--- config.mk ---
export PLATFORM = ihp-sg13g2
export DESIGN_NAME = tx_arbiter
export DESIGN_NICKNAME = d
export VERILOG_FILES = /design/src/rtl/tx_arb_pkg.sv /design/src/rtl/rr_pick.sv /design/src/rtl/tx_arbiter.sv
export SDC_FILE = /design/constraint.sdc
export NUM_CORES = 1
export LEC_CHECK = 0
export BUFFER_PORTS_ARGS = -buffer_cell sg13g2_buf_4
export CAP_MARGIN = 0
export CORE_MARGIN = 22
export CORE_UTILIZATION = 26
export CTS_BUF_LIST = sg13g2_buf_2
export DETAILED_ROUTE_END_ITERATION = 12
export SLEW_MARGIN = 40
export SYNTH_ARGS = -nofsm -noshare
export SYNTH_HDL_FRONTEND = slang
export SYNTH_SLANG_ARGS = --single-unit
--- constraint.sdc ---
create_clock -name clk -period 1.5 [get_ports clk]
set_clock_uncertainty 0.1 [all_clocks]
set_input_delay 0.075 -clock clk [delete_from_list [all_inputs] [get_ports clk]]
set_output_delay 0.075 -clock clk [all_outputs]
set_load 0.02 [all_outputs]
--- src/rtl/tx_arb_pkg.sv ---
// tx_arb_pkg: shared constants for the TX arbiter.
// Holds the FSM state encoding, the default parameter values and the
// SEND timeout limit used when TX_ARB_TIMEOUT_EN is defined.
package tx_arb_pkg;

    typedef enum logic [1:0] {
        IDLE  = 2'd0,
        READY = 2'd1,
        SEND  = 2'd2
    } state_e;

    localparam int NUM_REQ_DEF = 4;
    localparam int DATA_W_DEF  = 8;

    localparam logic [7:0] TIMEOUT_LIMIT = 8'd255;

endpackage

--- src/rtl/rr_pick.sv ---
// rr_pick: combinational round-robin selector.
// Returns the first requesting port at or above ptr_i, wrapping to the
// lowest requesting port when nothing at or above ptr_i is requesting.
module rr_pick #(
    parameter int NUM_REQ = 4,
    parameter int IDX_W   = 2
) (
    input  logic [NUM_REQ-1:0] req_i,
    input  logic [IDX_W-1:0]   ptr_i,
    output logic [IDX_W-1:0]   winner_o,
    output logic               any_o
);

    logic             found_hi;
    logic [IDX_W-1:0] hi_idx;
    logic [IDX_W-1:0] lo_idx;

    // Scan downwards so the last hit is the lowest index in each region
    always_comb begin
        found_hi = 1'b0;
        hi_idx   = '0;
        lo_idx   = '0;
        for (int j = NUM_REQ - 1; j >= 0; j--) begin
            if (req_i[j]) begin
                lo_idx = IDX_W'(j);
                if (j >= int'(ptr_i)) begin
                    hi_idx   = IDX_W'(j);
                    found_hi = 1'b1;
                end
            end
        end
        any_o    = |req_i;
        winner_o = found_hi ? hi_idx : lo_idx;
    end

endmodule

--- src/rtl/tx_arbiter.sv ---
// tx_arbiter: round-robin arbiter feeding a single TX unit.
// Requests are granted only in READY; the winner's data is registered into
// TX_Data and presented with TX_Data_Valid until the TX unit drops ready.
// Optional macro TX_ARB_TIMEOUT_EN adds an 8-bit SEND watchdog that pulses
// tx_err and abandons the transfer after 255 SEND cycles.
module tx_arbiter
    import tx_arb_pkg::*;
#(
    parameter int NUM_REQ = NUM_REQ_DEF,
    parameter int DATA_W  = DATA_W_DEF
) (
    input  logic                      clk,
    input  logic                      rst,
    input  logic [NUM_REQ-1:0]        req,
    input  logic [NUM_REQ*DATA_W-1:0] req_data,
    output logic [NUM_REQ-1:0]        gnt,
    output logic [DATA_W-1:0]         TX_Data,
    output logic                      TX_Data_Valid,
    input  logic                      TX_Data_Ready,
    output logic                      busy,
    output logic                      tx_err
);

    localparam int IDX_W = (NUM_REQ > 1) ? $clog2(NUM_REQ) : 1;

    state_e             state_q;
    logic [IDX_W-1:0]   ptr_q;
    logic [IDX_W-1:0]   ptr_d;
    logic [DATA_W-1:0]  tx_data_q;
    logic               tx_valid_q;
    logic [IDX_W-1:0]   winner;
    logic               any_req;
    logic               grant_en;
    logic [DATA_W-1:0]  win_data;

    rr_pick #(
        .NUM_REQ (NUM_REQ),
        .IDX_W   (IDX_W)
    ) u_rr_pick (
        .req_i    (req),
        .ptr_i    (ptr_q),
        .winner_o (winner),
        .any_o    (any_req)
    );

    // Grant decode, winner data mux and next pointer; a grant needs the TX unit still ready
    always_comb begin
        grant_en = (state_q == READY) && TX_Data_Ready && any_req && !rst;
        gnt      = '0;
        win_data = '0;
        for (int j = 0; j < NUM_REQ; j++) begin
            if (winner == IDX_W'(j)) begin
                gnt[j]   = grant_en;
                win_data = req_data[j*DATA_W +: DATA_W];
            end
        end
        ptr_d = ptr_q;
        if (grant_en) begin
            ptr_d = (int'(winner) == NUM_REQ - 1) ? '0 : winner + IDX_W'(1);
        end
    end

`ifdef TX_ARB_TIMEOUT_EN
    logic [7:0] cnt_q;
    logic [7:0] cnt_d;
    logic       tx_err_q;

    // Count of SEND cycles including the current one
    always_comb begin
        cnt_d = cnt_q + 8'd1;
    end
`endif

    // Main FSM with registered TX outputs
    always_ff @(posedge clk) begin
        if (rst) begin
            state_q    <= IDLE;
            ptr_q      <= '0;
            tx_data_q  <= '0;
            tx_valid_q <= 1'b0;
`ifdef TX_ARB_TIMEOUT_EN
            cnt_q      <= '0;
            tx_err_q   <= 1'b0;
`endif
        end else begin
            ptr_q <= ptr_d;
`ifdef TX_ARB_TIMEOUT_EN
            tx_err_q <= 1'b0;
`endif
            case (state_q)
                IDLE: begin
                    tx_valid_q <= 1'b0;
                    if (TX_Data_Ready) begin
                        state_q <= READY;
                    end
                end
                READY: begin
                    if (!TX_Data_Ready) begin
                        state_q <= IDLE;
                    end else if (grant_en) begin
                        tx_data_q  <= win_data;
                        tx_valid_q <= 1'b1;
                        state_q    <= SEND;
                    end
                end
                SEND: begin
                    if (!TX_Data_Ready) begin
                        tx_valid_q <= 1'b0;
                        state_q    <= IDLE;
`ifdef TX_ARB_TIMEOUT_EN
                        cnt_q      <= '0;
                    end else if (cnt_d == TIMEOUT_LIMIT) begin
                        tx_err_q   <= 1'b1;
                        tx_valid_q <= 1'b0;
                        state_q    <= IDLE;
                        cnt_q      <= '0;
                    end else begin
                        cnt_q      <= cnt_d;
`endif
                    end
                end
                default: begin
                    tx_valid_q <= 1'b0;
                    state_q    <= IDLE;
                end
            endcase
        end
    end

    assign TX_Data       = tx_data_q;
    assign TX_Data_Valid = tx_valid_q;
    assign busy          = (state_q != READY);

`ifdef TX_ARB_TIMEOUT_EN
    assign tx_err = tx_err_q;
`else
    assign tx_err = 1'b0;
`endif

endmodule

### Yosys cells after proc, flatten, opt, wreduce, memory -nomap -nowiden

Cells that the tools add are included.

| word-level totals | value |
|---|---|
| output and inout port bits | 15 |
| input bits | 39 |
| register bits after elaboration | 13 |
| logic and storage cells | 66 |

| cells by class | value |
|---|---|
| reduce and logical (&&, ||, !) cells | 10 |
| order comparisons | 3 |
| equality and inequality tests | 12 |
| add/sub/neg operators | 1 |
| mux-type cells | 36 |

Operators with widths:

| kind | number |
|---|---|
| 2-bit 2-to-1 mux | 16 |
| 8-bit 2-to-1 mux | 4 |
| 1-bit 2-to-1 mux | 14 |
| 3-bit AND reduction | 3 |
| 2-bit inequality test, second input constant | 4 |
| 2-bit by 1-bit == test with 1-bit output, second input constant | 3 |
| 2-bit == test, second input constant | 3 |
| 2-bit one-hot mux with 3 select lines | 1 |
| 1-bit by 2-bit greater-or-equal comparator with 1-bit output, first input constant | 2 |
| 2-bit zero test | 2 |
| 4-bit OR reduction | 1 |
| 1-bit logical AND | 3 |
| 3-bit inequality test, second input constant | 1 |
| 2-bit by 1-bit adder with 2-bit output, second input constant | 1 |
| 2-bit greater-or-equal comparator, first input constant | 1 |
| 2-bit by 1-bit inequality test with 1-bit output, second input constant | 1 |
| 1-bit one-hot mux with 2 select lines | 1 |
| 1-bit zero test | 1 |

### Longest topological paths before layout

Gate-level depths: netlist (run 1).

| logic depth | value |
|---|---|
| depth after elaboration | 13 |
| mapped depth | 7 |
| gate-level depth less buffers | 5 |

### Hierarchy

A second synthesis (run 1) with hierarchy kept.

| unflattened totals | value |
|---|---|
| cell total of the unflattened synthesis | 87 |
| area total of the unflattened synthesis | 1647.5 sq um |

By module, submodules not included:

| module | sequential area each (sq um) | area an instance (sq um) | times used | cells each |
|---|---|---|---|---|
| tx_arbiter | 636.9 | 1511.4 | 1 | 73 |
| rr_pick | 0.0 | 136.1 | 1 | 14 |

### Least setup slack after synthesis (run 1)

No wires, ideal clock.

| path | value |
|---|---|
| path kind | register to register |
| from | reg ptr_q[1] |
| to | reg tx_data_q[0], in the netlist TX_Data[0] |
| setup slack | 0.414 ns |
| data required time | 1.274 ns |
| setup time | 0.126 ns |
| stages on the path, launching flop included | 8 |
| buffers on the path | 2 |
| arrival time | 0.860 ns |
| period minus slack after synthesis | 1.086 ns |
| path through | dfrbpq_1 buf_2 inv_1 a221oi_1 buf_2 a21oi_1 a221oi_1 o21ai_1 |

| on the way | value |
|---|---|
| longest elaborated chain between the ends | 13 |
| elaborated cells between the ends (all ways) | 24 |
| classes of those cells | order compare: 3; eq/ne: 3; mux: 17; reduce/logical: 1 |

Ends and longest elaborated chain:

| element | line | RTL |
|---|---|---|
| start, declared | tx_arbiter.sv:27 | `logic [IDX_W-1:0] ptr_q;` |
| start signal, assigned | tx_arbiter.sv:86 | `ptr_q <= ptr_d;` |
| 2-bit greater-or-equal comparator | rr_pick.sv:26 | `if (j >= int'(ptr_i)) begin` |
| 2-bit 2-to-1 mux / 1-bit 2-to-1 mux (equally long branches) | rr_pick.sv:26 |  |
| 2-bit 2-to-1 mux / 1-bit 2-to-1 mux (equally long branches) | rr_pick.sv:24 | `if (req_i[j]) begin` |
| 2-bit 2-to-1 mux / 1-bit 2-to-1 mux (equally long branches) | rr_pick.sv:26 |  |
| 2-bit 2-to-1 mux / 1-bit 2-to-1 mux (equally long branches) | rr_pick.sv:24 |  |
| 2-bit 2-to-1 mux / 1-bit 2-to-1 mux (equally long branches) | rr_pick.sv:26 |  |
| 2-bit 2-to-1 mux / 1-bit 2-to-1 mux (equally long branches) | rr_pick.sv:24 |  |
| 2-bit 2-to-1 mux * | rr_pick.sv:33 | `winner_o = found_hi ? hi_idx : lo_idx;` |
| 2-bit zero test | tx_arbiter.sv:52 | `if (winner == IDX_W'(j)) begin` |
| 8-bit 2-to-1 mux (3 in series) | tx_arbiter.sv:52 |  |
| 8-bit 2-to-1 mux * | tx_arbiter.sv:52 |  |
| end signal, assigned | tx_arbiter.sv:101 | `tx_data_q <= win_data;` |
| end, declared | tx_arbiter.sv:29 | `logic [DATA_W-1:0] tx_data_q;` |

Every way passes the cells marked *; elsewhere a longest branch is shown, timed or not.
A chain may end at the register's enable or synchronous reset.

### Worst setup path in the final report (run 1)

| path | value |
|---|---|
| from | in TX_Data_Ready |
| to | out gnt[3] |

| on the way | value |
|---|---|
| longest elaborated chain between the ends | 4 |

Ends and longest elaborated chain:

| element | line | RTL |
|---|---|---|
| start, declared | tx_arbiter.sv:19 | `input logic TX_Data_Ready,` |
| 1-bit logical AND (3 in series) | tx_arbiter.sv:48 | `grant_en = (state_q == READY) && TX_Data_Ready && any_req && !rst;` |
| 1-bit 2-to-1 mux | tx_arbiter.sv:52 |  |
| end, declared | tx_arbiter.sv:16 | `output logic [NUM_REQ-1:0] gnt,` |

No other way between the ends.

==> results of run 1 <==
[cell usage after synthesis (all sizes together)]
cell,number
inv,15
a21oi,13
buf,13
dfrbpq,13
and2,12
o21ai,12
a221oi,10
a22oi,9
nand4,9
nor2b,9
nor4,8
nor2,6
nand3,4
nor3,4
a21o,3
nand2,3
nand2b,3
and3,1
or2,1
or4,1
tiehi,1
tielo,1
[cell usage in the layout (no fill, tap or decap), drive strengths merged]
cell type and instances:
nand2b 3, nor2 6, o21ai 12, buf 73, nand2 3, or4 1
a21oi 13, nor2b 9, dfrbpq 13, a221oi 10, nand4 9, dlygate4sd3 2
nand3 4, nor3 4, a22oi 9, a21o 3, and3 1, nor4 8
inv 16, or2 1, tielo 1, tiehi 13, and2 12
[flip-flops by register name (all words and copies together), names as in the netlist]
signal         cells
TX_Data_Valid      1
TX_Data            8
state_q            2
ptr_q              2
[kinds of logic (layout without fill, tap and decap cells)]
family | count (synthesis) | count (layout) | share of synthesized area (%)
and+or+nand+nor | 61 | 61 | 29.79
AOI/OAI and AO/OA | 47 | 47 | 26.44
buffers and inverters | 28 | 91 | 10.55
DFF | 13 | 13 | 32.48
other | 2 | 14 | 0.7402
[power groups by stage]
stage / clock [W] / combinational, W / sequential (W)
global route: 0.000134 / 0.000202 / 0.000489
CTS: 0.000122 / 0.000184 / 0.000489
finish: 0.000118 / 0.000186 / 0.000490
detailed placement: 0 / 0.000180 / 0.000500
floorplan: 0 / 0.0000789 / 0.000503
global placement: 0 / 0.000180 / 0.000500
[worst max-delay path: stages]
cell           delay [ps]
dlygate4sd3_1         350
buf_4                 100
nor2b_2               110
nand3_1               120
buf_1                 150
buf_2                 130
nor3_1                130
buf_4                 140
[metrics by stage]
stage / worst slack (ps) / power, W / util, % / TNS (ps) / hold WS, ps
after global routing: -15.68 / 0.0008252 / 40.23 / -15.68 / 5.619
after CTS: 25.98 / 0.0007950 / 40.05 / 0 / 11.98
final: 38.72 / 0.0007937 / 40.23 / 0 / 16.88
after detailed placement: 141.4 / 0.0006801 / 39.14 / 0 / 162.0
after floorplan: 413.7 / 0.0005824 / - / 0 / 57.13
after global placement: 163.7 / 0.0006801 / 39.14 / 0 / 161.5
[cell type report]
| class | instances | area share (%) |
|---|---|---|
| multi-input combinational | 108 | 38.29 |
| timing repair buffer | 72 | 32.14 |
| clock inverter | 1 | 0.1883 |
| inverter | 15 | 2.825 |
| sequential | 13 | 22.10 |
| tie | 14 | 3.515 |
| clock buffer | 3 | 0.9416 |
[what timing repair did]
action                                  CTS  global route
endpoints found under the setup margin    0             5
hold buffers                              2             0
endpoints found under the hold margin     6             0
gates resized for setup                   0             6
[routing by layer]
layer / wire [µm] / track usage, %
Metal2: 2824 / 10.76
Metal3: 2751 / 7.818
Metal4: 113 / 0
Metal5: 0 / 0
[worst min-delay path by stage]
stage | startpoint | end | slack, ps | depth (start not counted)
floorplan | rst | TX_Data[5] | 60 | 1
global placement | rst | ptr_q[0] | 160 | 2
detailed placement | rst | ptr_q[1] | 160 | 2
CTS | req_data[9] | TX_Data[1] | 10 | 3
global route | req_data[10] | TX_Data[2] | 6 | 3
finish | req_data[10] | TX_Data[2] | 20 | 3
==> out/qor.yml, run 1 <==
power:
  switchingPower_w: 0.0001715
  pwr-share-clk_pct: 14.9
  pwr-share-comb_pct: 23.4
  power_frac_seq_pct: 61.7
  vdd_drop_max_mv: 2.912
  cellLeakagePower_nw: 284.4
  p_per_area_nw_per_um2: 274.6
  swShare_pct: 21.60
  p_int_w: 0.0006220
floorplan:
  die_x_um: 130.9
  io_pins: 54
  core_um2: 7185
  initial_core_util_pct: 27.30
  die_y_um: 130.9
  tapCellCount: 0
  std_cell_rows: 22
  die_area_um2: 17120
critical_path:
  r2r_start: "state_q[0]"
  required_ps: 1320
  critPathLaunch: "TX_Data_Ready"
  crit_path_max_fanout: 6
  path_class: "input port to output port"
  ff2ff_path_depth: 7
  cp-start-kind: "input port"
  cp-end-kind: "output port"
  worstPathArrival_ps: 1290
  r2r_end: "TX_Data[3]"
  rrSetupSlack_ps: 200
  endpoint: "gnt[3]"
sta:
  tightest_slew_ps: 300.8
  max_slew_margin_pct: 88.00
  rsz0062_at_grt: "true"
  fanout_violations: 0
  period_share_pct: 97.42
  min_period_ps: 1461
  finalSetupViolCount: 0
  maxSlewViolCount: 0
  hold_viol_final: 0
  fmax_mhz: 684.3
grt:
  antenna_found_initial: 0
  grt_pass1_wl_um: 8647
  grt_usage_pct: 4.561
  grt.overflow.total: 0
  grt_max_degree: 9
  grt_pass1_vias: 1332
detailed_routing:
  drc: 0
  wl_per_cell_um: 25.17
  dr.first_iter.drc_count: 45
  viasPerCell: 5.659
  dr.pass1.iters: 4
  vias: 1279
  finalWirelength_um: 5689
  ant_nets: 0
clock_network:
  cts_made_buffers: 3
  cts_sinks: 13
  clockRootBuffer: "buf_2"
  cts_tree: "built"
  htreeDepth: 1
  clockBufferDepth: 2
  cts.reportedPaths.clkPinSlew_ps: 80
  insertion_delay_ps: 170
  cts_setup_buffers: 0
cells_and_area:
  layout-drive-gt1-share_pct: 29.65
  antennaDiodeCount: 0
  final_area_um2: 2890
  fin_nets: 266
  multiInputGateArea_um2: 1107
  fin_cells: 226
  area_growth_pct: 47.36
  regArea_um2: 638.7
  num-fill-cells: 470
synthesis:
  synth_area_leaders: "dfrbpq_1 (32%), a221oi_1 (7.4%), and2_1 (5.6%), o21ai_1 (5.6%), a21oi_1 (5.1%)"
  ys_seq_area_share_pct: 32.48
  syn_area_um2: 1961
  synth_top_cell_area_share_pct: 32.48
  syn_inst: 151
  syn-mean-instance-area_um2: 12.99
  yosysWarningCount: 1
  yosysTopAreaCell: "dfrbpq_1"
  synthDistinctLibCells: 27
  ys_seq_elements: 13
flow_run:
  drv_cap: 0
place:
  port_buffers: 52
  placed_cells: 220
  gp_routability_congestion: 0.5672
  placed_cell_area_um2: 2812
  hpwl_um: 4889
status:
  status: "finished clean"
worst_hold_path:
  min_path_type: "input port to flop"
Note: power is estimated with default switching activity, not from simulation.
==> run 2: changes to the inputs <==
- PLACE_DENSITY: default -> 0.49
==> out/qor.yml, run 2 (synthesis gave the netlist of run 1 again) <==
detailed_routing:
  finalWirelength_um: 6216  # +9.3%
  wl_per_cell_um: 26.91  # +6.9%
  viasPerCell: 5.636  # -0.41%
  dr.pass1.iters: 4  # unchanged
  dr.first_iter.drc_count: 43  # -4.4%
  vias: 1302  # +1.8%
  drc: 0  # unchanged
  ant_nets: 0  # unchanged
critical_path:
  cp-start-kind: "input port"
  rrSetupSlack_ps: 200  # about the same
  path_class: "input port to output port"
  ff2ff_path_depth: 7  # unchanged
  required_ps: 1320  # about the same
  crit_path_max_fanout: 8  # +2
  r2r_end: "TX_Data[0]"
  worstPathArrival_ps: 1220  # -70 ps
  r2r_start: "ptr_q[1]"
  cp-end-kind: "output port"
clock_network:
  htreeDepth: 1  # unchanged
  cts_sinks: 13  # unchanged
  cts.reportedPaths.clkPinSlew_ps: 80  # about the same
  clockRootBuffer: "buf_2"
  clockBufferDepth: 2  # unchanged
  cts_made_buffers: 3  # unchanged
  insertion_delay_ps: 180  # about the same
  cts_tree: "built"
floorplan:
  die_area_um2: 17120  # unchanged
  die_y_um: 130.9  # unchanged
  initial_core_util_pct: 27.30  # unchanged
  core_um2: 7185  # unchanged
  die_x_um: 130.9  # unchanged
  std_cell_rows: 22  # unchanged
  io_pins: 54  # unchanged
  tapCellCount: 0  # unchanged
worst_hold_path:
  hold_depth: 3  # unchanged
  whs_endpoint: "TX_Data[3]"
  min_path_type: "input port to flop"
  worstHoldStart: "req_data[11]"
sta:
  tns_ps: 0  # unchanged
  tightest_slew_ps: 193.5  # -107.3 ps
  fanout_violations: 0  # unchanged
  hold_ws_ps: 10.80  # -6.080 ps
  max_slew_margin_pct: 92.28  # +4.3 points
  period_share_pct: 93.21  # -4.2 points
  fmax_mhz: 715.2  # +4.5%
  finalSetupViolCount: 0  # unchanged
  maxSlewViolCount: 0  # unchanged
  worst_slack_ps: 101.8  # +63.09 ps
  min_period_ps: 1398  # -63.09 ps
  hold_viol_final: 0  # unchanged
cells_and_area:
  utilization_pct: 40.66  # +0.43 points
  layout-drive-gt1-share_pct: 28.14  # -1.5 points
  largest_reg_flops: 8  # unchanged
  fin_nets: 271  # +1.9%
  layout_common_cells: "buf_4 (52), buf_1 (19), inv_1 (16)"
  final_common_cell: "buf_4"
  area_growth_pct: 48.94
  antennaDiodeCount: 0  # unchanged
grt:
  grt_pass1_wl_um: 9439  # +9.2%
  grt_max_degree: 9  # unchanged
  grt_pass1_vias: 1375  # +3.2%
  antenna_found_initial: 0  # unchanged
  grt.overflow.total: 0  # unchanged
  grt_usage_pct: 4.928  # +0.37 points
power:
  p_per_area_nw_per_um2: 274.3  # about the same
  vdd_drop_max_mv: 2.756  # -5.3%
  power_w: 0.0008014  # +0.97%
  cellLeakagePower_nw: 280.9  # -1.2%
place:
  hpwl_um: 5274  # +7.9%
  gp_routability_congestion: 0.5249  # -7.5%
  dp_slack_ps: 116.5  # -24.86 ps
  port_buffers: 52  # unchanged
status:
  status: "finished clean"
flow_run:
  drv_cap: 0  # unchanged
## run 2: cell types whose count changed in the layout (fill, tap and decap cells not counted), sizes merged
cell | previous run | this run
buf | 73 | 78
## run 2: timing repair
| item | in CTS | in global routing |
|---|---|---|
| setup buffers | 0 | 4 |
| hold buffers | 2 | 0 |
| endpoints found under the setup margin | 1 | 3 |
| pin swaps | 0 | 1 |
| gates resized for setup | 1 | 4 |
| hold endpoints to repair | 6 | 0 |
## run 2: stage by stage
| step | cells | cell area (µm²) |
|---|---|---|
| floorplan | 163 | 2048 |
| CTS | 227 | 2885 |
| finish | 231 | 2921 |
| global placement | 221 | 2818 |
| detailed placement | 221 | 2818 |
| global route | 231 | 2921 |
## run 2: how the worst max path moves through the flow
stage / startpoint / to / slack [ps] / depth (start not counted)
after detailed placement: ptr_q[1] / TX_Data[0] / 120 / 7
after global placement: ptr_q[1] / TX_Data[5] / 110 / 7
after floorplan: ptr_q[1] / TX_Data[0] / 410 / 7
final: rst / gnt[3] / 100 / 7
after CTS: ptr_q[1] / gnt[0] / 30 / 7
after global routing: state_q[0] / gnt[1] / -2 / 6
## run 2: power by group
part           switching, W  internal (W)  total [W]
clock             0.0000801     0.0000426   0.000123
sequential       0.00000732      0.000482   0.000489
combinational     0.0000911     0.0000979   0.000189
total              0.000179      0.000623   0.000801
## run 2: critical path, cell delays in order
cell and delay (ps):
dlygate4sd3_1 360, buf_4 100, nor2b_2 60, nand3_1 150, buf_1 170, nor3_1 150, buf_4 140
## run 2: cell type report
| type | count | area [µm²] |
|---|---|---|
| fillers | 478 | 4264 |
| multi-input cells | 108 | 1103 |
| repair buffers | 77 | 961.6 |
| flip-flops and latches | 13 | 640.5 |
| tie cells | 14 | 101.6 |
| inverters | 15 | 81.65 |
| clock buffers | 3 | 27.22 |
| clock inverters | 1 | 5.443 |
## run 2: metal layers
layer	global-route usage (%)	vias up	wire length, µm
Metal5	0	-	0
Metal4	0	0	134
Metal3	7.227	28	2569
Metal2	13.24	570	3512
Metal1	-	704	-
==> run 3: changes to the inputs <==
- ABC_AREA: default -> 1
- PLACE_DENSITY: 0.49 -> 0.5
==> out/qor.yml, run 3 <==
sta:
  maxSlewViolCount: 0  # unchanged
  min_period_ps: 1332  # -66.37 ps
  period_share_pct: 88.79  # -4.4 points
  max_slew_margin_pct: 92.96  # +0.68 points
  rsz0062_at_grt: "false"
  fanout_violations: 0  # unchanged
  hold_viol_final: 0  # unchanged
  tightest_slew_ps: 176.4  # -17.06 ps
  fmax_mhz: 750.9  # +5.0%
  finalSetupViolCount: 0  # unchanged
  tns_ps: 0  # unchanged
  hold_ws_ps: 77.36  # +66.56 ps
detailed_routing:
  viasPerCell: 4.915  # -13%
  vias: 1096  # -16%
  finalWirelength_um: 5176  # -17%
  drc: 0  # unchanged
  dr.pass1.iters: 4  # unchanged
  dr.first_iter.drc_count: 39  # -9.3%
  wl_per_cell_um: 23.21  # -14%
  ant_nets: 0  # unchanged
critical_path:
  crit_path_max_fanout: 8  # unchanged
  r2r_end: "ptr_q[1]"
  critPathLaunch: "ptr_q[0]"
  cp-end-kind: "output port"
  rrSetupSlack_ps: 200  # about the same
  worstPathArrival_ps: 1160  # -60 ps
  cp-start-kind: "flop"
  required_ps: 1320  # about the same
  r2r_start: "state_q[1]"
  path_class: "flop to output port"
  endpoint: "gnt[2]"
  ff2ff_path_depth: 7  # unchanged
grt:
  grt_pass1_wl_um: 7682  # -19%
  grt_max_degree: 9  # unchanged
  grt_pass1_vias: 1132  # -18%
  grt.overflow.total: 0  # unchanged
  grt_usage_pct: 4.440  # -0.49 points
  antenna_found_initial: 0  # unchanged
cells_and_area:
  largest_reg_flops: 8  # unchanged
  final_common_cell: "buf_4"
  antennaDiodeCount: 0  # unchanged
  area_growth_pct: 51.63
  layout_common_cells: "buf_4 (53), nand2_1 (41), inv_1 (18), nand3_1 (18)"
  layout-drive-gt1-share_pct: 30.49  # +2.4 points
  utilization_pct: 41.14  # +0.48 points
  fin_nets: 263  # -3.0%
synthesis:
  synth_most_common_cell: "nand2_1"
  syn-mean-instance-area_um2: 11.85  # -8.7%
  ys_seq_elements: 13  # unchanged
  yosysTopAreaCell: "dfrbpq_1"
  synthDistinctLibCells: 23  # -15%
  ys_seq_area_share_pct: 35.82  # +3.3 points
  yosysWarningCount: 1  # unchanged
  syn_area_um2: 1778  # -9.3%
  synth_ff_type: "dfrbpq_1"
  synth_top_cell_area_share_pct: 35.82  # +3.3 points
  synthTopCellsByCount: "nand2_1 (41), nand3_1 (18), inv_1 (17)"
  synth_area_leaders: "dfrbpq_1 (36%), nand2_1 (17%), nand3_1 (9.2%), nor3_1 (5.6%), inv_1 (5.2%)"
  syn_inst: 150  # -0.66%
floorplan:
  core_um2: 6554  # -8.8%
  std_cell_rows: 21  # -4.5%
  die_x_um: 126.7  # -3.2%
  io_pins: 54  # unchanged
  die_area_um2: 16050  # -6.3%
  tapCellCount: 0  # unchanged
  initial_core_util_pct: 27.13  # -0.17 points
  die_y_um: 126.7  # -3.2%
clock_network:
  cts_made_buffers: 3  # unchanged
  insertion_delay_ps: 170  # about the same
  cts_setup_buffers: 0  # unchanged
  clockRootBuffer: "buf_2"
  cts_sinks: 13  # unchanged
  cts.reportedPaths.clkPinSlew_ps: 80  # about the same
  cts_tree: "built"
  htreeDepth: 1  # unchanged
  clockBufferDepth: 2  # unchanged
power:
  vdd_drop_max_mv: 1.093  # -60%
  cellLeakagePower_nw: 256.2  # -8.8%
  p_per_area_nw_per_um2: 294.4  # +7.3%
status:
  status: "finished clean"
worst_hold_path:
  min_path_type: "input port to flop"
  hold_depth: 5  # +2
place:
  gp_routability_congestion: 0.5285  # +0.69%
  hpwl_um: 4540  # -14%
  port_buffers: 52  # unchanged
flow_run:
  drv_cap: 0  # unchanged
[run 3: changes by cell type in the layout (fill, tap and decap cells not counted), sizes merged, moves of 11 or more]
cell and change:
nand3 +14, and2 -12, nand2 +39, buf -13
o21ai -11
[run 3: kinds of logic after synthesis]
group | share of synthesized area (%)
and+or+nand+nor | 47.35
buffers and inverters | 10.10
DFF | 35.82
AOI/OAI and AO/OA | 5.918
other | 0.8163
[run 3: worst min-delay path by stage]
| stage | startpoint | endpoint |
|---|---|---|
| final | req_data[15] | TX_Data[7] |
| after global routing | req_data[12] | TX_Data[4] |
| after CTS | req_data[15] | TX_Data[7] |
| after detailed placement | TX_Data_Ready | state_q[0] |
| after global placement | TX_Data_Ready | state_q[0] |
| after floorplan | TX_Data_Ready | state_q[0] |
[run 3: layout make-up]
type / count / area (µm²)
Clock buffer: 3 / 27.22
Clock inverter: 1 / 5.443
Fill cell: 435 / 3857
Inverter: 19 / 107.1
Multi-Input combinational cell: 109 / 947.1
Sequential cell: 13 / 636.9
Tie cell: 14 / 101.6
Timing Repair Buffer: 64 / 870.9
[run 3: what timing repair did]
item,4_1_cts,5_1_grt
resized for setup,0,2
hold endpoints to repair,3,0
endpoints found under the setup margin,0,4
hold buffers,2,0
[run 3: where the power goes]
group / internal, W / switching, W
combinational: 0.0000992 / 0.0000896
clock: 0.0000423 / 0.0000727
sequential: 0.000484 / 0.00000561
[run 3: layer usage]
metal	wire, µm	track usage (%)
Metal5	0	0
Metal4	48	0
Metal3	2266	6.752
Metal2	2861	11.63
[run 3: stage by stage]
step | power (W) | worst slack, ps | std cells | area, µm²
floorplan | 0.0005916 | 332.9 | 162 | 1865
global placement | 0.0006847 | 207.2 | 217 | 2627
detailed placement | 0.0006861 | 207.2 | 217 | 2627
CTS | 0.0008029 | 94.49 | 223 | 2693
global route | 0.0008301 | 13.29 | 223 | 2696
finish | 0.0007937 | 168.2 | 223 | 2696
[run 3: critical path: stages, from the launching register on]
cell,delay (ps)
dfrbpq_1,210
nor3_1,160
inv_1,70
nand2_1,90
buf_2,150
nand2_2,80
nor2_1,90
buf_4,130
